$ cat src/rtl/uart_receiver_pkg.sv
// Shared definitions for the 8N1 UART receiver.
//   BIT_PERIOD : default clock cycles per serial bit (100 MHz / 115200 baud)
//   CNT_W      : width of the per-bit cycle counter
//   state_t    : receiver FSM state encoding
package uart_receiver_pkg;
  localparam int unsigned BIT_PERIOD = 868;
  localparam int unsigned CNT_W      = 14;

  typedef enum logic [2:0] {
    ST_IDLE  = 3'd0,
    ST_START = 3'd1,
    ST_DATA  = 3'd2,
    ST_STOP  = 3'd3,
    ST_BREAK = 3'd4
  } state_t;
endpackage

$ cat src/rtl/uart_receiver_if.sv
// Bus between the UART receiver and its host/core.
//   IN        : serial line (idle high), asynchronous to the clock
//   rd        : pop strobe from the core
//   clr_err   : clears the sticky overrun flag
//   data      : FIFO head byte, meaningful while valid
//   valid     : FIFO non-empty
//   frame_err : one-cycle pulse on a bad stop bit
//   overrun   : sticky, a byte was dropped on a full FIFO
// slave = receiver side, master = core/line side.
interface uart_receiver_if;
  logic       IN;
  logic       rd;
  logic       clr_err;
  logic [7:0] data;
  logic       valid;
  logic       frame_err;
  logic       overrun;

  modport slave  (input  IN, rd, clr_err, output data, valid, frame_err, overrun);
  modport master (output IN, rd, clr_err, input  data, valid, frame_err, overrun);
endinterface

$ cat src/rtl/uart_rx_fifo.sv
// First-word-fall-through byte FIFO for received UART bytes.
//   CLK, RST    : clock, async active-low reset
//   push, wdata : write a byte
//   pop         : advance the head (ignored while empty)
//   rdata       : head byte (combinational)
//   valid       : non-empty
//   full        : DEPTH entries held
//   overrun_evt : push refused because full with no pop this cycle
// DEPTH must be a power of two, >= 2.
module uart_rx_fifo #(
  parameter int unsigned DEPTH = 4
) (
  input  logic       CLK,
  input  logic       RST,
  input  logic       push,
  input  logic [7:0] wdata,
  input  logic       pop,
  output logic [7:0] rdata,
  output logic       valid,
  output logic       full,
  output logic       overrun_evt
);
  localparam int unsigned AW = $clog2(DEPTH);
  localparam logic [AW:0] P_ONE   = (AW+1)'(1);
  localparam logic [AW:0] P_DEPTH = (AW+1)'(DEPTH);

  logic [7:0] r_mem [DEPTH];
  logic [AW:0] r_wr_ptr, r_rd_ptr;
  logic [AW:0] w_count;
  logic        w_pop, w_push;

  // Extra pointer bit distinguishes full from empty.
  assign w_count     = r_wr_ptr - r_rd_ptr;
  assign valid       = (w_count != '0);
  assign full        = (w_count == P_DEPTH);
  assign rdata       = r_mem[r_rd_ptr[AW-1:0]];
  assign w_pop       = pop & valid;
  // A pop in the same cycle frees the slot, so a full FIFO still accepts.
  assign w_push      = push & (~full | w_pop);
  assign overrun_evt = push & full & ~w_pop;

  always_ff @(posedge CLK or negedge RST) begin
    if (!RST) begin
      r_wr_ptr <= '0;
      r_rd_ptr <= '0;
      for (int i = 0; i < int'(DEPTH); i++) r_mem[i] <= '0;
    end else begin
      if (w_push) begin
        r_mem[r_wr_ptr[AW-1:0]] <= wdata;
        r_wr_ptr <= r_wr_ptr + P_ONE;
      end
      if (w_pop) r_rd_ptr <= r_rd_ptr + P_ONE;
    end
  end
endmodule

$ cat src/rtl/uart_receiver.sv
// 8N1 UART receiver: 2-flop line synchronizer, centre-sampling FSM,
// FWFT byte FIFO, framing-error pulse and sticky overrun flag.
//   CLK : system clock
//   RST : async active-low reset
//   bus : uart_receiver_if.slave (IN, rd, clr_err -> data, valid,
//         frame_err, overrun)
// T = clock cycles per bit (>= 4), DEPTH = FIFO entries (power of two).
module uart_receiver
  import uart_receiver_pkg::*;
#(
  parameter int unsigned T     = BIT_PERIOD,
  parameter int unsigned DEPTH = 4
) (
  input  logic           CLK,
  input  logic           RST,
  uart_receiver_if.slave bus
);
  localparam logic [CNT_W-1:0] P_HALF = CNT_W'(T/2 - 1);
  localparam logic [CNT_W-1:0] P_FULL = CNT_W'(T - 1);
  localparam logic [CNT_W-1:0] P_ONE  = CNT_W'(1);

  logic             r_sync1, r_in_s;
  state_t           r_state, w_next;
  logic [CNT_W-1:0] r_cnt;
  logic [2:0]       r_bitn;
  logic [7:0]       r_shift;
  logic             r_frame_err, r_overrun;

  logic w_half_hit, w_full_hit;
  logic w_cnt_clr, w_sample, w_push, w_frame_evt;
  logic [7:0] w_rdata;
  logic w_valid, w_full, w_overrun_evt;

  // Line synchronizer; resets to idle-high so reset never fakes a start bit.
  always_ff @(posedge CLK or negedge RST) begin
    if (!RST) begin
      r_sync1 <= 1'b1;
      r_in_s  <= 1'b1;
    end else begin
      r_sync1 <= bus.IN;
      r_in_s  <= r_sync1;
    end
  end

  assign w_half_hit = (r_cnt == P_HALF);
  assign w_full_hit = (r_cnt == P_FULL);

  // State register
  always_ff @(posedge CLK or negedge RST) begin
    if (!RST) r_state <= ST_IDLE;
    else      r_state <= w_next;
  end

  // Next state
  always_comb begin
    w_next = r_state;
    unique case (r_state)
      ST_IDLE:  if (!r_in_s) w_next = ST_START;
      ST_START: if (w_half_hit) w_next = r_in_s ? ST_IDLE : ST_DATA;
      ST_DATA:  if (w_full_hit && r_bitn == 3'd7) w_next = ST_STOP;
      ST_STOP:  if (w_full_hit) w_next = r_in_s ? ST_IDLE : ST_BREAK;
      ST_BREAK: if (r_in_s) w_next = ST_IDLE;
      default:  w_next = ST_IDLE;
    endcase
  end

  // FSM outputs
  always_comb begin
    w_cnt_clr   = 1'b0;
    w_sample    = 1'b0;
    w_push      = 1'b0;
    w_frame_evt = 1'b0;
    unique case (r_state)
      ST_IDLE:  w_cnt_clr = 1'b1;
      // Re-centring: counting restarts at mid start bit, so every later
      // full-period hit lands mid-bit.
      ST_START: w_cnt_clr = w_half_hit;
      ST_DATA: begin
        w_sample  = w_full_hit;
        w_cnt_clr = w_full_hit;
      end
      ST_STOP: begin
        w_cnt_clr   = w_full_hit;
        w_push      = w_full_hit & r_in_s;
        w_frame_evt = w_full_hit & ~r_in_s;
      end
      ST_BREAK: w_cnt_clr = 1'b1;
      default:  w_cnt_clr = 1'b1;
    endcase
  end

  // Bit timing and data path
  always_ff @(posedge CLK or negedge RST) begin
    if (!RST) begin
      r_cnt       <= '0;
      r_bitn      <= '0;
      r_shift     <= '0;
      r_frame_err <= 1'b0;
      r_overrun   <= 1'b0;
    end else begin
      r_cnt <= w_cnt_clr ? '0 : r_cnt + P_ONE;
      if (r_state != ST_DATA) r_bitn <= '0;
      else if (w_sample)      r_bitn <= r_bitn + 3'd1;
      if (w_sample) r_shift[r_bitn] <= r_in_s;
      r_frame_err <= w_frame_evt;
      // Set beats clear when both land in the same cycle.
      if (w_overrun_evt)    r_overrun <= 1'b1;
      else if (bus.clr_err) r_overrun <= 1'b0;
    end
  end

  uart_rx_fifo #(.DEPTH(DEPTH)) u_fifo (
    .CLK         (CLK),
    .RST         (RST),
    .push        (w_push),
    .wdata       (r_shift),
    .pop         (bus.rd),
    .rdata       (w_rdata),
    .valid       (w_valid),
    .full        (w_full),
    .overrun_evt (w_overrun_evt)
  );

  // A drop can only ever be reported against a full FIFO.
  a_overrun_full: assert property (@(posedge CLK) disable iff (!RST)
    w_overrun_evt |-> w_full);

  assign bus.data      = w_rdata;
  assign bus.valid     = w_valid;
  assign bus.frame_err = r_frame_err;
  assign bus.overrun   = r_overrun;
endmodule

$ cat src/flat_wrapper.sv
// flat-port wrapper written by rule: the top's interface ports become plain ports
module uart_receiver_flat import uart_receiver_pkg::*;
#(
  parameter int unsigned T     = BIT_PERIOD,
  parameter int unsigned DEPTH = 4
)
  (CLK, RST, bus_IN, bus_rd, bus_clr_err, bus_data, bus_valid, bus_frame_err, bus_overrun);
  uart_receiver_if bus_i ();
  input  logic CLK;
  input  logic RST;
  input wire logic [$bits(bus_i.IN)-1:0] bus_IN;
  input wire logic [$bits(bus_i.rd)-1:0] bus_rd;
  input wire logic [$bits(bus_i.clr_err)-1:0] bus_clr_err;
  output wire logic [$bits(bus_i.data)-1:0] bus_data;
  output wire logic [$bits(bus_i.valid)-1:0] bus_valid;
  output wire logic [$bits(bus_i.frame_err)-1:0] bus_frame_err;
  output wire logic [$bits(bus_i.overrun)-1:0] bus_overrun;
  assign bus_i.IN = bus_IN;
  assign bus_i.rd = bus_rd;
  assign bus_i.clr_err = bus_clr_err;
  assign bus_data = bus_i.data;
  assign bus_valid = bus_i.valid;
  assign bus_frame_err = bus_i.frame_err;
  assign bus_overrun = bus_i.overrun;
  uart_receiver #(.T(T), .DEPTH(DEPTH)) u_core (.CLK(CLK), .RST(RST), .bus(bus_i));
endmodule
$ cat config.mk
export PLATFORM = ihp-sg13g2
export DESIGN_NAME = uart_receiver_flat
export DESIGN_NICKNAME = d
export VERILOG_FILES = /design/src/rtl/uart_receiver_pkg.sv /design/src/rtl/uart_receiver_if.sv /design/src/rtl/uart_rx_fifo.sv /design/src/rtl/uart_receiver.sv /design/src/flat_wrapper.sv
export SDC_FILE = /design/constraint.sdc
export NUM_CORES = 1
export LEC_CHECK = 0
export BUFFER_PORTS_ARGS = -buffer_cell sg13g2_buf_2
export CAP_MARGIN = 15
export CORE_UTILIZATION = 64
export DETAILED_ROUTE_END_ITERATION = 8
export PLACE_DENSITY = 0.95
export SKIP_CTS_REPAIR_TIMING = 1
export SLEW_MARGIN = 20
export SYNTH_ARGS = -nofsm -noshare
export SYNTH_HDL_FRONTEND = slang
export SYNTH_SLANG_ARGS = --single-unit
export TNS_END_PERCENT = 30
$ cat constraint.sdc
create_clock -name CLK -period 3.5 [get_ports CLK]
set_input_delay 0.35 -clock CLK [delete_from_list [all_inputs] [get_ports CLK]]
set_output_delay 0.35 -clock CLK [all_outputs]
set_load 0.02 [all_outputs]
==> results.py, run 1 <==
metrics = {
    "die": {
        "fp.dieW_um": 130,
        "dieArea_um2": 16900,
        "rows": 24,
        "nWellTaps": 0,
        "ioPinCount": 16,
        "die_h_um": 130,
        "core-area_um2": 8580,
        "start_util": 0.675,
    },
    "job": {
        "cap_violations": 0,
    },
    "sta": {
        "finalSetupTns_ps": 0,
        "setup_viol": 0,
        "slew_violations": 0,
        "slew_headroom": 0.830,
        "drv_fanout": 1,
        "clock_skew_ps": 3.81,
        "min_period_ps": 1770,
        "finalHoldWorstSlack_ps": 123,
        "fin_crit_sh": 0.507,
        "tightestPinTransition_ps": 426,
        "worst_slack_ps": 1730,
        "hold_violations": 0,
        "timing.fmax_mhz": 564,
        "rsz0062_at_grt": "false",
    },
    "placement": {
        "portBuffers": 15,
        "post-dp-hpwl_um": 5920,
        "gp_congestion": 0.453,
        "place_area_um2": 5980,
        "pre_cts_slack_ps": 1850,
    },
    "global_routing": {
        "gr-usage-all-layers": 0.0728,
        "grt_max_degree": 17,
        "grt_overflow": 0,
        "grt_pass1_vias": 2133,
        "grt_pass1_wl_um": 13700,
        "grt_antenna_before_repair": 0,
    },
    "layout": {
        "antenna_cells": 0,
        "multi_input_area_um2": 2250,
        "regArea_um2": 3430,
        "syn2layout_area_growth_pct": 11.0,
        "layout_common_cells": "dfrbpq_1, mux2_1, nor2_1, inv_1",
        "fin_area_um2": 6430,
        "fillCellCount": 328,
        "final_layout_size_suffix_gt1_frac": 0.119,
        "fin_nets": 299,
        "final_common_cell": "dfrbpq_1",
    },
    "worst_setup_path": {
        "critPathTopFamily": "buffers and inverters",
        "path_cells": "buf_1, mux4_1, buf_2",
        "cp-end-kind": "primary output",
        "critPathRequiredTime_ps": 3150,
        "cp.buffers_inverters": 2,
        "critPathKind": "reg -> out",
        "crit_path_max_fanout": 8,
        "slowest_stage": "buf_1",
        "slowest_delay_ps": 370,
        "arrival_ps": 1420,
        "startpoint_type": "register",
    },
    "detailed_routing": {
        "firstDrtPassIters": 4,
        "wl_metal2_um": 4710,
        "drc": 0,
        "vias": 2055,
        "drt_iter0_drc": 147,
        "wire_per_inst_um": 28.3,
        "wl_metal3_um": 3370,
        "antenna_left": 0,
        "route.metal4.wl_um": 472,
        "totalWireLength_um": 8550,
        "via_per_inst": 6.80,
    },
    "cts": {
        "h-tree-depth": 4,
        "cts_root_buffer": "buf_4",
        "clkSinkCount": 70,
        "cts.path.max_buffers": 2,
        "cts_buffers": 17,
        "cts_tree": "built",
        "insertion_delay_ps": 330,
        "cts.clk_slew.worst_paths_ps": 30,
    },
    "synth": {
        "synthDistinctLibCells": 27,
        "synth_cells": 250,
        "syn_nets": 255,
        "synth.area.top_cells": "dfrbpq_1, mux2_1, mux4_1, xnor2_1, nor2_1",
        "yosysSeqAreaShare": 0.592,
        "synth_largest_area_cell": "dfrbpq_1",
        "avgSynthCellArea_um2": 23.2,
        "synth.top_cell.area_share": 0.592,
        "synth_seq_cells": 70,
        "ys.warnings.count": 1,
        "syn_area_um2": 5790,
        "synth_top_flop_cell": "dfrbpq_1",
    },
    "min_path": {
        "hp-class": "in -> reg",
    },
    "status": {
        "violations": "fanout limit",
        "status": "complete, but fails checks",
    },
    "power_and_ir_drop": {
        "p_leak_nw": 178,
        "ir_drop_uv": 1560,
        "powerDensity_nw_per_um2": 303,
    },
}
synth_stat cells (2+ instances only):
cell and n:
dfrbpq_1 70, mux2_1 41, nor2_1 26, xnor2_1 14
inv_1 10, nand2_1 10, nand3_1 9, nor3_1 9
xor2_1 9, mux4_1 8, nand4_1 8, buf_1 5
and2_1 4, a21oi_1 3, and4_1 3, nand2b_1 3
nor4_1 3, o21ai_1 3, nor2b_1 2, nor3_2 2
nor4_2 2
flip-flops by register name, indices dropped and copies added, names as in the netlist:
| name | cells |
|---|---|
| u_core.u_fifo.r_mem | 32 |
| u_core.r_cnt | 14 |
| u_core.r_shift | 8 |
| u_core.r_bitn | 3 |
| u_core.r_state | 3 |
| u_core.u_fifo.r_rd_ptr | 3 |
| u_core.u_fifo.r_wr_ptr | 3 |
| u_core.bus.frame_err | 1 |
| u_core.bus.overrun | 1 |
| u_core.r_in_s | 1 |
| u_core.r_sync1 | 1 |
logic make-up after synthesis:
kind of cell,share of synthesized area
AND/OR/NAND/NOR,0.136
buffers and inverters,0.0197
flip-flops,0.592
AO/OA/AOI/OAI,0.0138
multiplexers,0.181
XOR/XNOR,0.0576
stage by stage:
stage,power [mW],cells,util
4_1_cts,1.96,302,0.750
6_report,1.95,302,0.750
2_1_floorplan,1.34,250,-
3_5_place_dp,1.39,275,0.698
3_3_place_gp,1.38,275,0.698
5_1_grt,2.01,302,0.750
worst reg2reg max path, stage by stage (launching register included):
cell and delay [ps]:
dfrbpq_1 210, nor4_2 180, and4_1 270, nand4_1 260, nor3_2 420, mux2_1 250
cell type report:
type / instances / share of cell area
flip-flops and latches: 70 / 0.533
clock inverters: 10 / 0.00847
repair buffers: 31 / 0.0392
multi-input cells: 164 / 0.350
inverters: 10 / 0.00847
clock buffers: 17 / 0.0609
routing by layer:
| layer | GRT usage | share of wire | vias to the layer above |
|---|---|---|---|
| Metal5 | 0 | 0 | - |
| Metal2 | 0.193 | 0.55 | 932 |
| Metal4 | 0.00578 | 0.055 | 0 |
| Metal1 | - | - | 1054 |
| Metal3 | 0.104 | 0.39 | 69 |
where the power goes:
| group | internal (mW) | switching, mW | total, mW |
|---|---|---|---|
| logic | 0.137 | 0.0892 | 0.227 |
| clock network | 0.352 | 0.218 | 0.571 |
| registers | 1.13 | 0.0244 | 1.15 |
| total | 1.62 | 0.332 | 1.95 |
path summary, 6_finish.rpt:
| path | cells after the start | slack, ps | to | from |
|---|---|---|---|---|
| setup / recovery | 3 | 1730 | bus_data[6] | u_core.u_fifo.r_rd_ptr[0] |
| hold / removal | 2 | 120 | u_core.r_sync1 | bus_IN |
| setup reg to reg | 5 | 1790 | u_core.u_fifo.r_mem[26] | u_core.r_cnt[10] |
| hold reg to reg | 0 | 200 | u_core.r_in_s | u_core.r_sync1 |
| max in group asynchronous | 3 | 2710 | u_core.u_fifo.r_rd_ptr[1] | RST |
| min in group asynchronous | 1 | 240 | u_core.r_shift[3] | RST |
Power figures use the tool's default switching activity.
==> run 2: changes to the inputs <==
Settings changed: CORE_UTILIZATION 64 to 59, PLACE_DENSITY 0.95 to 0.91.
Clock period 3.5 ns to 1.8 ns, I/O delays scaled along.
==> run 2 against run 1 <==
  * The flow still finishes with violations (fanout limit)
  * Worst hold slack worse by 82 ps
  * Sequential cell count did not move
  * Largest power group unchanged
  * Global-route usage decreased by 0.19 points
  * Non-clock buffer count rose by 4
  * Largest cell class unchanged
==> results.py, run 2 (synthesis results as in run 1) <==
metrics = {
    "worst_setup_path": {
        "slowest_delay_ps": 270,
        "startpoint_type": "register",
        "critPathRequiredTime_ps": 2010,
        "path_cells": "nor4_2, and4_1, nand4_1, nor3_2, buf_1, mux2_1",
        "crit_path_max_fanout": 8,
        "timing.rr.end": "u_core.u_fifo.r_mem[21]",
        "worstRegToRegCells": 6,
        "cp-end-kind": "register",
        "slowest_stage": "and4_1",
        "r2r_slack_ps": 190,
        "arrival_ps": 1820,
        "critPathKind": "reg -> reg",
        "crit-reg2reg-launch": "u_core.r_cnt[11]",
    },
    "sta": {
        "finalSetupTns_ps": 0,
        "rsz0062_at_grt": "false",
        "timing.fmax_mhz": 623,
        "clock_skew_ps": 4.71,
        "setup_viol": 0,
        "hold_violations": 0,
        "slew_headroom": 0.834,
        "tightestPinTransition_ps": 416,
        "fin_crit_sh": 0.892,
        "drv_fanout": 1,
        "slew_violations": 0,
        "min_period_ps": 1610,
    },
    "die": {
        "fp.dieW_um": 134,
        "ioPinCount": 16,
        "rows": 25,
        "die_h_um": 134,
        "dieArea_um2": 18000,
        "start_util": 0.623,
        "core-area_um2": 9300,
        "nWellTaps": 0,
    },
    "global_routing": {
        "gr-usage-all-layers": 0.0709,
        "grt_antenna_before_repair": 0,
        "grt_max_degree": 17,
        "grt_overflow": 0,
        "grt_pass1_vias": 2165,
        "grt_pass1_wl_um": 14100,
    },
    "power_and_ir_drop": {
        "powerDensity_nw_per_um2": 590,
        "sw_frac_of_total": 0.174,
        "ir_drop_uv": 4780,
        "power.internal_mw": 3.15,
        "power_mw": 3.82,
        "p_sw_mw": 0.664,
        "p_comb_frac": 0.119,
        "pwr-share-seq": 0.588,
        "clkPwrFrac": 0.292,
        "p_leak_nw": 224,
    },
    "layout": {
        "final_util": 0.696,
        "fin_nets": 303,
        "layout_common_cells": "dfrbpq_1, mux2_1, nor2_1, inv_1, buf_1",
        "largest_register_ffs": 32,
        "fin_area_um2": 6470,
        "syn2layout_area_growth_pct": 11.7,
        "fillCellCount": 369,
        "final_common_cell": "dfrbpq_1",
        "multi_input_area_um2": 2250,
        "antenna_cells": 0,
        "regArea_um2": 3430,
        "largest_register": "u_core.u_fifo.r_mem",
        "final_layout_size_suffix_gt1_frac": 0.121,
        "top_regs": "u_core.u_fifo.r_mem (32), u_core.r_cnt (14), u_core.r_shift (8)",
        "fin_cells": 306,
    },
    "cts": {
        "insertion_delay_ps": 330,
        "cts_tree": "built",
        "cts_root_buffer": "buf_4",
        "cts.clk_slew.worst_paths_ps": 30,
        "h-tree-depth": 4,
        "clkSinkCount": 70,
        "cts.path.max_buffers": 2,
        "cts_buffers": 17,
    },
    "placement": {
        "gp_congestion": 0.473,
        "place_area_um2": 6010,
        "portBuffers": 15,
        "post-dp-hpwl_um": 5940,
        "place_inst": 278,
    },
    "detailed_routing": {
        "wire_per_inst_um": 27.7,
        "vias": 2052,
        "totalWireLength_um": 8490,
        "firstDrtPassIters": 6,
        "via_per_inst": 6.71,
        "drt_iter0_drc": 127,
        "antenna_left": 0,
        "drc": 0,
    },
    "status": {
        "violations": "fanout limit",
        "status": "complete, but fails checks",
    },
    "min_path": {
        "hp-class": "in -> async",
    },
    "job": {
        "cap_violations": 0,
    },
}
run 2: worst max path at each step:
stage                               from                 endpoint  slack [ps]  cells past startpoint
2_1_floorplan           u_core.r_cnt[11]  u_core.u_fifo.r_mem[16]         380                      6
3_3_place_gp            u_core.r_cnt[10]  u_core.u_fifo.r_mem[21]         330                      6
3_5_place_dp            u_core.r_cnt[11]  u_core.u_fifo.r_mem[19]         240                      6
4_1_cts        u_core.u_fifo.r_rd_ptr[0]              bus_data[0]         190                      3
5_1_grt                 u_core.r_cnt[11]  u_core.u_fifo.r_mem[21]         110                      6
6_report                u_core.r_cnt[11]  u_core.u_fifo.r_mem[21]         190                      6
run 2: cell type report:
cell class / count / share of cell area
flip-flops and latches: 70 / 0.530
clock inverters: 10 / 0.00841
clock buffers: 17 / 0.0606
repair buffers: 35 / 0.0451
inverters: 10 / 0.00841
multi-input cells: 164 / 0.347
run 2: stage by stage:
| step | worst slack [ps] | hold slack (ps) |
|---|---|---|
| after floorplan | 379 | 184 |
| after global placement | 333 | 185 |
| after detailed placement | 240 | 190 |
| after CTS | 195 | -59.0 |
| after global routing | 112 | 16.8 |
| final | 195 | 40.7 |
run 2: routing by layer:
layer,routed length (um),GRT usage,part of all wire,vias up
Metal1,-,-,-,1055
Metal2,4710,0.185,0.55,970
Metal3,3630,0.107,0.43,27
Metal4,148,0.00131,0.017,0
Metal5,0,0,0,-
run 2: power groups by stage:
stage | Sequential (mW) | Combinational, mW | Clock (mW)
6_report | 2.24 | 0.455 | 1.12
5_1_grt | 2.25 | 0.485 | 1.19
4_1_cts | 2.24 | 0.459 | 1.12
3_5_place_dp | 2.27 | 0.453 | 0
3_3_place_gp | 2.26 | 0.436 | 0
2_1_floorplan | 2.25 | 0.366 | 0
run 2: critical path, delay by kind of cell, from the launching register on:
kind / cells / cell delay, ps
DFF: 1 / 210
and+or+nand+nor: 4 / 830
muxes: 1 / 210
buffers and inverters: 1 / 230
==> run 3: changes to the inputs <==
Settings changed: CELL_PAD_IN_SITES_DETAIL_PLACEMENT set to 1, CELL_PAD_IN_SITES_GLOBAL_PLACEMENT set to 2, CORE_UTILIZATION 59 to 45, PLACE_DENSITY 0.91 to 0.92.
==> run 3 against run 2 <==
  * The run still ends with fanout limit unresolved
  * Critical path depth is 3 lower
  * Sequential cell count stayed put
  * Cell count is 0.33% higher
  * Sequential share of layout area is 0.059 points lower
  * Total power hardly changed
  * Design area is 0.11% higher
  * Via count is 1.9% lower
  * Global-route usage is 0.96 points lower
  * Critical path type is now reg -> out
  * Largest cell class unchanged
  * Largest power group unchanged
==> results.py, run 3 (synthesis results as in run 1) <==
metrics = {
    "status": {
        "status": "complete, but fails checks",
        "violations": "fanout limit",
    },
    "layout": {
        "layout_common_cells": "dfrbpq_1, mux2_1, nor2_1, inv_1, buf_1",
        "final_layout_size_suffix_gt1_frac": 0.121,
        "top_regs": "u_core.u_fifo.r_mem (32), u_core.r_cnt (14), u_core.r_shift (8)",
        "antenna_cells": 0,
        "fillCellCount": 741,
        "fin_nets": 304,
        "largest_register": "u_core.u_fifo.r_mem",
        "largest_register_ffs": 32,
        "final_common_cell": "dfrbpq_1",
        "syn2layout_area_growth_pct": 11.8,
    },
    "placement": {
        "post-dp-hpwl_um": 6250,
        "gp_congestion": 0.448,
        "portBuffers": 15,
        "pre_cts_slack_ps": 248,
    },
    "die": {
        "start_util": 0.468,
        "nWellTaps": 0,
        "dieArea_um2": 22000,
        "fp.dieW_um": 148,
        "ioPinCount": 16,
        "core-area_um2": 12400,
        "rows": 29,
        "die_h_um": 148,
    },
    "detailed_routing": {
        "route.metal4.wl_um": 196,
        "drt_iter0_drc": 146,
        "wire_per_inst_um": 29.5,
        "wl_metal2_um": 5380,
        "drc": 0,
        "firstDrtPassIters": 4,
        "via_per_inst": 6.56,
        "wl_metal3_um": 3470,
        "vias": 2014,
        "maxUsedRoutingLayer": "Metal4",
        "totalWireLength_um": 9060,
        "antenna_left": 0,
    },
    "worst_setup_path": {
        "arrival_ps": 1430,
        "r2r_slack_ps": 230,
        "critPathKind": "reg -> out",
        "startpoint_type": "register",
        "cp-end-kind": "primary output",
        "timing.rr.end": "u_core.u_fifo.r_mem[22]",
        "crit_path_max_fanout": 8,
        "worstRegToRegCells": 6,
        "critPathRequiredTime_ps": 1620,
        "crit-reg2reg-launch": "u_core.r_cnt[11]",
    },
    "cts": {
        "h-tree-depth": 4,
        "cts_buffers": 17,
        "cts_tree": "built",
        "clkSinkCount": 70,
        "cts.path.max_buffers": 2,
        "insertion_delay_ps": 330,
        "cts_root_buffer": "buf_4",
        "cts.clk_slew.worst_paths_ps": 30,
    },
    "global_routing": {
        "grt_max_degree": 17,
        "grt_overflow": 0,
        "grt_antenna_before_repair": 0,
        "gr-usage-all-layers": 0.0613,
        "grt_pass1_wl_um": 14800,
        "grt_pass1_vias": 2151,
    },
    "sta": {
        "drv_fanout": 1,
        "slew_violations": 0,
        "hold_violations": 0,
        "min_period_ps": 1610,
        "rsz0062_at_grt": "false",
        "tightestPinTransition_ps": 419,
        "setup_viol": 0,
        "slew_headroom": 0.833,
        "fin_crit_sh": 0.894,
        "worst_slack_ps": 190,
        "clock_skew_ps": 7.18,
        "finalSetupTns_ps": 0,
        "timing.fmax_mhz": 621,
    },
    "power_and_ir_drop": {
        "powerDensity_nw_per_um2": 589,
        "power.internal_mw": 3.15,
        "p_leak_nw": 379,
        "pwr-share-seq": 0.588,
        "p_comb_frac": 0.117,
        "clkPwrFrac": 0.295,
        "ir_drop_uv": 6060,
        "p_sw_mw": 0.666,
        "sw_frac_of_total": 0.175,
    },
    "min_path": {
        "hp-class": "in -> reg",
        "hold_path_depth": 3,
        "hp-start": "bus_clr_err",
        "hold_end": "u_core.bus.overrun",
    },
    "job": {
        "cap_violations": 0,
    },
}
-- run 3: changes by cell type in the layout (fill, tap and decap cells not counted) --
cell	change
buf_1	+1
-- run 3: stage by stage --
step	cells	instance area [um^2]	hold WS, ps	util	power, mW
after floorplan	250	5790	184	-	2.61
after global placement	279	6010	185	0.486	2.70
after detailed placement	279	6010	190	0.486	2.71
after CTS	306	6460	-55.6	0.523	3.84
after global routing	307	6480	29.3	0.524	3.94
final	307	6480	40.0	0.524	3.82
-- run 3: worst max-delay path: stages, from the launching register on --
cell and delay (ps):
dfrbpq_1 240, buf_1 370, mux4_1 370, buf_2 120
-- run 3: worst max-delay path by stage --
stage | startpoint | endpoint | slack (ps) | depth (start not counted)
after floorplan | u_core.r_cnt[11] | u_core.u_fifo.r_mem[16] | 380 | 6
after global placement | u_core.r_cnt[11] | u_core.u_fifo.r_mem[20] | 320 | 6
after detailed placement | u_core.r_cnt[11] | u_core.u_fifo.r_mem[22] | 250 | 6
after CTS | u_core.u_fifo.r_rd_ptr[0] | bus_data[5] | 160 | 3
after global routing | u_core.r_cnt[0] | u_core.r_shift[3] | 80 | 5
final | u_core.u_fifo.r_rd_ptr[0] | bus_data[5] | 190 | 3
-- run 3: layout make-up --
cell class              count  area (um^2)  share of cell area
repair buffers             36          299              0.0462
clock inverters            10         54.4             0.00840
multi-input cells         164         2250               0.347
clock buffers              17          392              0.0605
inverters                  10         54.4             0.00840
flip-flops and latches     70         3430               0.529
-- run 3: power groups by stage --
stage          logic [mW]  registers (mW)  clock network (mW)
5_1_grt             0.478            2.25                1.22
2_1_floorplan       0.366            2.25                   0
6_report            0.447            2.24                1.12
3_3_place_gp        0.441            2.26                   0
3_5_place_dp        0.450            2.26                   0
4_1_cts             0.451            2.24                1.15
-- run 3: metal layers --
metal | global-route usage | up-vias
Metal1 | - | 1062
Metal4 | 0 | 0
Metal2 | 0.171 | 933
Metal5 | 0 | -
Metal3 | 0.0846 | 19
